$ cat config.mk
export PLATFORM = asap7
export DESIGN_NAME = bram_requester
export DESIGN_NICKNAME = d
export VERILOG_FILES = /design/src/rtl/bram_requester.sv
export SDC_FILE = /design/constraint.sdc
export NUM_CORES = 1
export LEC_CHECK = 0
export BUFFER_PORTS_ARGS = -buffer_cell BUFx4_ASAP7_75t_R
export CORE_MARGIN = 1
export CORE_UTILIZATION = 35
export CORNER = BC
export CTS_BUF_LIST = BUFx8_ASAP7_75t_R
export CTS_CLUSTER_DIAMETER = 20
export DETAILED_ROUTE_END_ITERATION = 10
export GPL_TIMING_DRIVEN = 0
export SYNTH_ARGS = -nofsm -noshare
export SYNTH_HDL_FRONTEND = slang
export SYNTH_SLANG_ARGS = --single-unit
$ cat constraint.sdc
# times in ps, capacitances in fF
create_clock -name CLK -period 305 [get_ports CLK]
set_clock_uncertainty 10 [all_clocks]
set_input_delay 30.5 -clock CLK [delete_from_list [all_inputs] [get_ports CLK]]
set_output_delay 30.5 -clock CLK [all_outputs]
set_load 0.5 [all_outputs]
$ cat src/rtl/bram_requester.sv
// Requester for a single-cycle-latency Bram: zero-fills every row after reset, then issues user reads
// and writes; read data lands in a small credit-managed response FIFO. Optional: BRAM_REQ_WR_FWD_EN.
//
// state    | meaning
// ---------+-----------------------------------------------------------
// ST_INIT  | writing zero to row init_ptr each cycle, user ports closed
// ST_RUN   | user writes pass straight through, reads issued on credit
module bram_requester #(
    parameter int dataSize  = 32,
    parameter int addrSize  = 9,
    parameter int numRows   = 512,
    parameter int respDepth = 2
) (
    input  logic                CLK,
    input  logic                RST_N,
    input  logic                reqEnable,
    input  logic [addrSize-1:0] reqAddr,
    output logic                reqReady,
    output logic [dataSize-1:0] respData,
    output logic                respReady,
    input  logic                respEnable,
    input  logic                wrEnable,
    input  logic [addrSize-1:0] wrAddr,
    input  logic [dataSize-1:0] wrData,
    output logic                wrReady,
    output logic                initDone,
    output logic                memReadEnable,
    output logic [addrSize-1:0] memReadAddr,
    input  logic [dataSize-1:0] memReadData,
    output logic                memWriteEnable,
    output logic [addrSize-1:0] memWriteAddr,
    output logic [dataSize-1:0] memWriteData
);

    localparam int PW = (respDepth > 1) ? $clog2(respDepth) : 1;
    localparam int CW = $clog2(respDepth + 1) + 1;

    typedef enum logic {ST_INIT, ST_RUN} state_t;

    state_t              state, state_next;
    logic [addrSize-1:0] init_ptr;
    logic [dataSize-1:0] fifo_mem [respDepth];
    logic [PW-1:0]       rd_ptr, wr_ptr;
    logic [CW-1:0]       count;
    logic [CW-1:0]       count_after;
    logic [CW-1:0]       credit;
    logic                in_flight;
    logic                run, issue, wr_acc, deq, enq;
    logic [dataSize-1:0] enq_data;

    function automatic logic [PW-1:0] ptr_inc(input logic [PW-1:0] p);
        return (p == PW'(respDepth - 1)) ? '0 : p + 1'b1;
    endfunction

    assign run    = (state == ST_RUN);
    assign wr_acc = wrEnable && wrReady;
    assign deq    = respEnable && respReady;
    assign enq    = in_flight;
    assign issue  = reqEnable && reqReady;

    // A dequeue in this cycle frees its slot for a request in the same cycle.
    assign count_after = count - CW'(deq);
    assign credit      = count_after + CW'(in_flight);
    assign reqReady    = run && (credit < CW'(respDepth));

    assign respReady     = (count != '0);
    assign respData      = respReady ? fifo_mem[rd_ptr] : '0;
    assign memReadEnable = issue;
    assign memReadAddr   = run ? reqAddr : '0;
    assign initDone      = run;

    always_ff @(posedge CLK or negedge RST_N) begin
        if (!RST_N) state <= ST_INIT;
        else        state <= state_next;
    end

    always_comb begin
        state_next     = state;
        wrReady        = 1'b0;
        memWriteEnable = 1'b0;
        memWriteAddr   = '0;
        memWriteData   = '0;
        case (state)
            ST_INIT: begin
                // Gated by RST_N so the zero-fill port stays quiet while reset is held.
                memWriteEnable = RST_N;
                memWriteAddr   = init_ptr;
                if (init_ptr == addrSize'(numRows - 1))
                    state_next = ST_RUN;
            end
            ST_RUN: begin
                wrReady        = 1'b1;
                memWriteEnable = wrEnable;
                memWriteAddr   = wrAddr;
                memWriteData   = wrData;
            end
            default: state_next = ST_INIT;
        endcase
    end

    always_ff @(posedge CLK or negedge RST_N) begin
        if (!RST_N) begin
            init_ptr  <= '0;
            rd_ptr    <= '0;
            wr_ptr    <= '0;
            count     <= '0;
            in_flight <= 1'b0;
        end else begin
            if (state == ST_INIT) init_ptr <= init_ptr + 1'b1;
            if (enq) wr_ptr <= ptr_inc(wr_ptr);
            if (deq) rd_ptr <= ptr_inc(rd_ptr);
            count     <= count + CW'(enq) - CW'(deq);
            in_flight <= issue;
        end
    end

    always_ff @(posedge CLK) begin
        if (enq) fifo_mem[wr_ptr] <= enq_data;
    end

`ifdef BRAM_REQ_WR_FWD_EN
    logic                fwd_valid;
    logic [dataSize-1:0] fwd_data;

    // Same-cycle write and read to one row: the Bram returns the old word, so keep the new one.
    always_ff @(posedge CLK or negedge RST_N) begin
        if (!RST_N) begin
            fwd_valid <= 1'b0;
            fwd_data  <= '0;
        end else begin
            fwd_valid <= issue && wr_acc && (wrAddr == reqAddr);
            if (issue && wr_acc && (wrAddr == reqAddr))
                fwd_data <= wrData;
        end
    end

    assign enq_data = fwd_valid ? fwd_data : memReadData;
`else
    logic unused_wr_acc;
    assign unused_wr_acc = wr_acc;
    assign enq_data      = memReadData;
`endif

endmodule

# Word level (Yosys, flattened, before mapping)
# Memory sizes are Yosys's and may differ from the RTL's.
# Cells that the tools add are included.
[word_totals]
regBits = 16
ramBits = 64
output_inout_bits = 88
word_cells = 33
memories = 1
[op_classes]
addsub = 7
magnitude_cmp = 1
n_eq_ne = 1
mux = 12
n_bitwise = 1
n_reduce_logical = 4
[mem_list]
columns = ["memory", "words", "width", "read_ports", "rd_ports_with_merged_regs", "write_ports", "line_no", "text"]
rows = [
  ["fifo_mem", 2, 32, 1, 0, 1, "42", "logic [dataSize-1:0] fifo_mem [respDepth];"],
]
[ops]
columns = ["cell", "count"]
rows = [
  ["$mux W32", 2],
  ["$pmux W9 S2", 1],
  ["$add A9 B1 Y9 const B", 1],
  ["$eq A9 B9 Y1 const B", 1],
  ["$mux W9", 1],
  ["$mux W1", 7],
  ["$add A3 B1 Y3", 2],
  ["$sub A3 B1 Y3", 2],
  ["$logic_and A1 B1 Y1", 3],
  ["$lt A3 B2 Y1 const B", 1],
  ["$reduce_bool A3 Y1", 1],
  ["$add A1 B1 Y1 const B", 2],
  ["$pmux W1 S2", 1],
  ["$not A1 Y1", 1],
]

# Depth between registers and ports, before layout
[depth]
depth_word = 7
ltp_mapped = 7
depth_no_buf = 7

# Least setup slack after synthesis
# No wires, ideal clock.
[synth_timing]
kind = "register -> output"
from = "reg count[1]"
to = "out memReadEnable"
t_arrival_ps = 202.5
required_time_ps = 264.5
setup_slack_ps = 62.0
path_stages_with_launch = 8
cell_sequence = "DFFASRHQNx1 > NAND3x1 > AND3x1 > INVx1 > FAx1 > XOR2x2 > XNOR2x2 > AND4x1"
[synth_between]
elab_chain_cells = 7
[synth_lines]
columns = ["element", "line_no", "text"]
rows = [
  ["start, declared", "44", "logic [CW-1:0] count;"],
  ["start signal, assigned", "112", "count <= count + CW'(enq) - CW'(deq);"],
  ["$reduce_bool A3 Y1", "66", "assign respReady = (count != '0);"],
  ["$logic_and A1 B1 Y1", "57", "assign deq = respEnable && respReady;"],
  ["$sub A3 B1 Y3 *", "62", "assign count_after = count - CW'(deq);"],
  ["$add A3 B1 Y3 *", "63", "assign credit = count_after + CW'(in_flight);"],
  ["$lt A3 B2 Y1 *", "64", "assign reqReady = run && (credit < CW'(respDepth));"],
  ["$logic_and A1 B1 Y1 *", "64", ""],
  ["$logic_and A1 B1 Y1 *", "59", "assign issue = reqEnable && reqReady;"],
  ["end, declared", "27", "output logic memReadEnable,"],
]
# Mark *: on every way between the ends. The rest lies on a longest branch, timed or not.

# Worst setup path after layout
[layout_timing]
from = "reg count[0]"
to = "out memReadEnable"
# The elaborated chain is that of the path after synthesis.

==> results_dict.tcl <==
set metrics [dict create \
    outcome "completed" \
    wl_per_cell_um 1.79 \
    p_comb_share_pct 44.5 \
    cts_tree "done" \
    gp_congestion 0.569 \
    ioPinCount 175 \
    rsz0062_at_grt "no" \
    antenna_cells 0 \
    via_per_inst 5.86 \
    clk_latency_ps 41 \
    dieHeight_um 15.0 \
    drt_iter0_markers 109 \
    synth.top_cells.by_count "INVx1, AO21x1, DFFHQNx1" \
    die_area_um2 226 \
    crit_required_ps 265 \
    fmax_mhz 3380 \
    numCtsBuffers 9 \
    max_slew_margin_pct 82.7 \
    ys_top_cells_by_area "DFFHQNx1, AO21x1, DFFASRHQNx1, AND2x2, OA211x2" \
    yosysMostFrequentCell "INVx1" \
    finalHoldViolations 0 \
    seqPwrFrac_pct 31.5 \
    wl_um 1490 \
    setup_tns_ps 0 \
    drc 0 \
    swShare_pct 28.6 \
    p_sw_uw 365 \
    synth_cell_types 27 \
    p_int_uw 913 \
    drv_cap 0 \
    vias 4855 \
    area_growth_pct 44.5 \
    multi_input_area_um2 28.4 \
    overflow 0 \
    clk_pin_slew_ps 13 \
    hp-class "in2reg" \
    crit_type "reg2out" \
    slew_violations 0 \
    grt_pass1_vias 5038 \
    irDropWorstVdd_mv 4.54 \
    grt_use_total_pct 8.11 \
    worstPathArrival_ps 256 \
    layout.cells.non_filler 829 \
    worstPathMaxFanout 3 \
    core_area_um2 169 \
    cp-end-kind "output port" \
    syn_area_um2 59.5 \
    ys_ff_latch 80 \
    root_buffer "BUFx8" \
    worst_pin_slew_ps 55.5 \
    cts_buffer_depth 2 \
    yosys.area.top_type "DFFHQNx1" \
    firstDrtPassIters 4 \
    yosysWarnings 1 \
    leakagePower_uw 0.0604 \
    startpoint_type "register" \
    drive_gt1_share_pct 50.1 \
    placed_cells 773 \
    dpl.hpwl_um 1130 \
    netlist_instances 488 \
    nets 816 \
    clkPwrFrac_pct 24.0 \
    grt_pass1_wl_um 2380 \
    synth_async_sr_flop_share_pct 20.0 \
    rows 48 \
    clkSinkCount 80 \
    synthFlopType "DFFHQNx1" \
    yosys.area.top_type_share_pct 31.3 \
    fillCellCount 924 \
    io_buffers 174 \
    avgSynthCellArea_um2 0.122 \
    setup_viol 0 \
    post-route-period-util_pct 97.1 \
    initial_core_util_pct 35.3 \
    seqCellArea_um2 24.7 \
    htree_levels 3 \
    synth-seq-area-share_pct 41.5 \
    ant_nets 0 \
    p_per_area_nw_per_um2 14900 \
    die_w_um 15.0 \
    grt_max_degree 17 \
    fin_crit_ps 296 \
    fin_util_pct 51.0 \
]
critical path, stage by stage, from the launching register on:
cell and delay [ps]:
DFFASRHQNx1 51, NAND3x2 19, AND3x1 19, INVx1 10, FAx1 19, XOR2x2 29
XNOR2x2 23, AND4x1 25, BUFx4 19
final timing paths:
check                                        start                 endpoint  slack, ps  cells past startpoint
max in group asynchronous                    RST_N       wr_ptr$_DFFE_PN0P_        257                      3
min reg2reg                init_ptr[8]$_DFFE_PN0N_       initDone$_DFF_PN0_         35                      2
min in group asynchronous                    RST_N  init_ptr[5]$_DFFE_PN0N_         13                      3
min                                      reqEnable            enq$_DFF_PN0_          8                      3
max reg2reg                     count[0]$_DFF_PN0_            enq$_DFF_PN0_         87                      7
max                             count[0]$_DFF_PN0_            memReadEnable          9                      8
layout by cell type, fill, tap and decap left out, types with 3 or more instances in the layout:
master         n
AND2x2        52
AND3x1        32
AO21x1        73
BUFx2         58
BUFx3         13
BUFx4        174
BUFx6f         4
BUFx8         10
DFFASRHQNx1   16
DFFHQNx1      64
INVx1         76
INVx4          3
NAND2x1       36
NOR2x1        34
OA211x2       32
OA21x2         3
OR3x1          4
OR4x1          6
TIEHIx1       16
XNOR2x1        3
XNOR2x2        8
XOR2x2         3
final cells by class:
class                      count  area share (%)
buffer                        37            3.71
clock buffer                  10            2.03
clock inverter                 6           0.508
inverter                      76            3.90
multi-input combinational    294            32.9
sequential                    80            28.7
tap                           96            3.25
tie                           16           0.813
timing repair buffer         214            24.1
logic make-up after synthesis:
group                      Yosys count  share of synthesized area [%]
adders and majority gates            1                          0.343
and+or+nand+nor                    169                           25.3
AOI/OAI and AO/OA                  110                           17.9
DFF                                 80                           41.5
buffers and inverters              113                           11.0
xor gates and xnor gates            14                           3.84
other                                1                         0.0735
power by group through the flow:
| stage | Sequential, µW | Clock [µW] | Combinational [µW] |
|---|---|---|---|
| 2_1_floorplan | 414 | 0 | 300 |
| 4_1_cts | 403 | 311 | 574 |
| 3_5_place_dp | 415 | 0 | 542 |
| 5_1_grt | 403 | 322 | 596 |
| 3_3_place_gp | 414 | 0 | 541 |
| 6_report | 402 | 307 | 569 |
stage by stage:
step	setup slack, ps	power [µW]	area, µm²	hold WS (ps)
2_1_floorplan	62.0	713	60.2	3.60
3_3_place_gp	30.6	955	80.8	29.5
3_5_place_dp	30.2	957	80.8	29.4
4_1_cts	6.90	1290	86.0	7.04
5_1_grt	0.102	1320	86.1	7.88
6_report	8.95	1280	86.1	8.05
flip-flops by register name, indices dropped and copies added, names as in the netlist:
signal / cells
rd_ptr: 1
enq: 1
wr_ptr: 1
init_ptr: 9
initDone: 1
count: 3
fifo_mem: 64
layer usage:
metal	track usage, %	up-vias	wire length [µm]	share of wire [%]
M2	16.4	2447	558	38
M4	3.85	107	161	11
M3	16.0	292	675	45
M5	3.51	0	92	6.2
M1	-	2009	-	-
M6	0	0	0	0
M7	0	-	0	0
repair_timing:
action                                 in CTS  in global routing
resized for setup                           1                  0
hold buffers                               35                  0
pin swaps                                   1                  0
cloned                                      0                  0
setup buffers                               4                  1
setup endpoints to repair                   2                  1
endpoints found under the hold margin      50                  0
(Power assumes the default switching activity.)
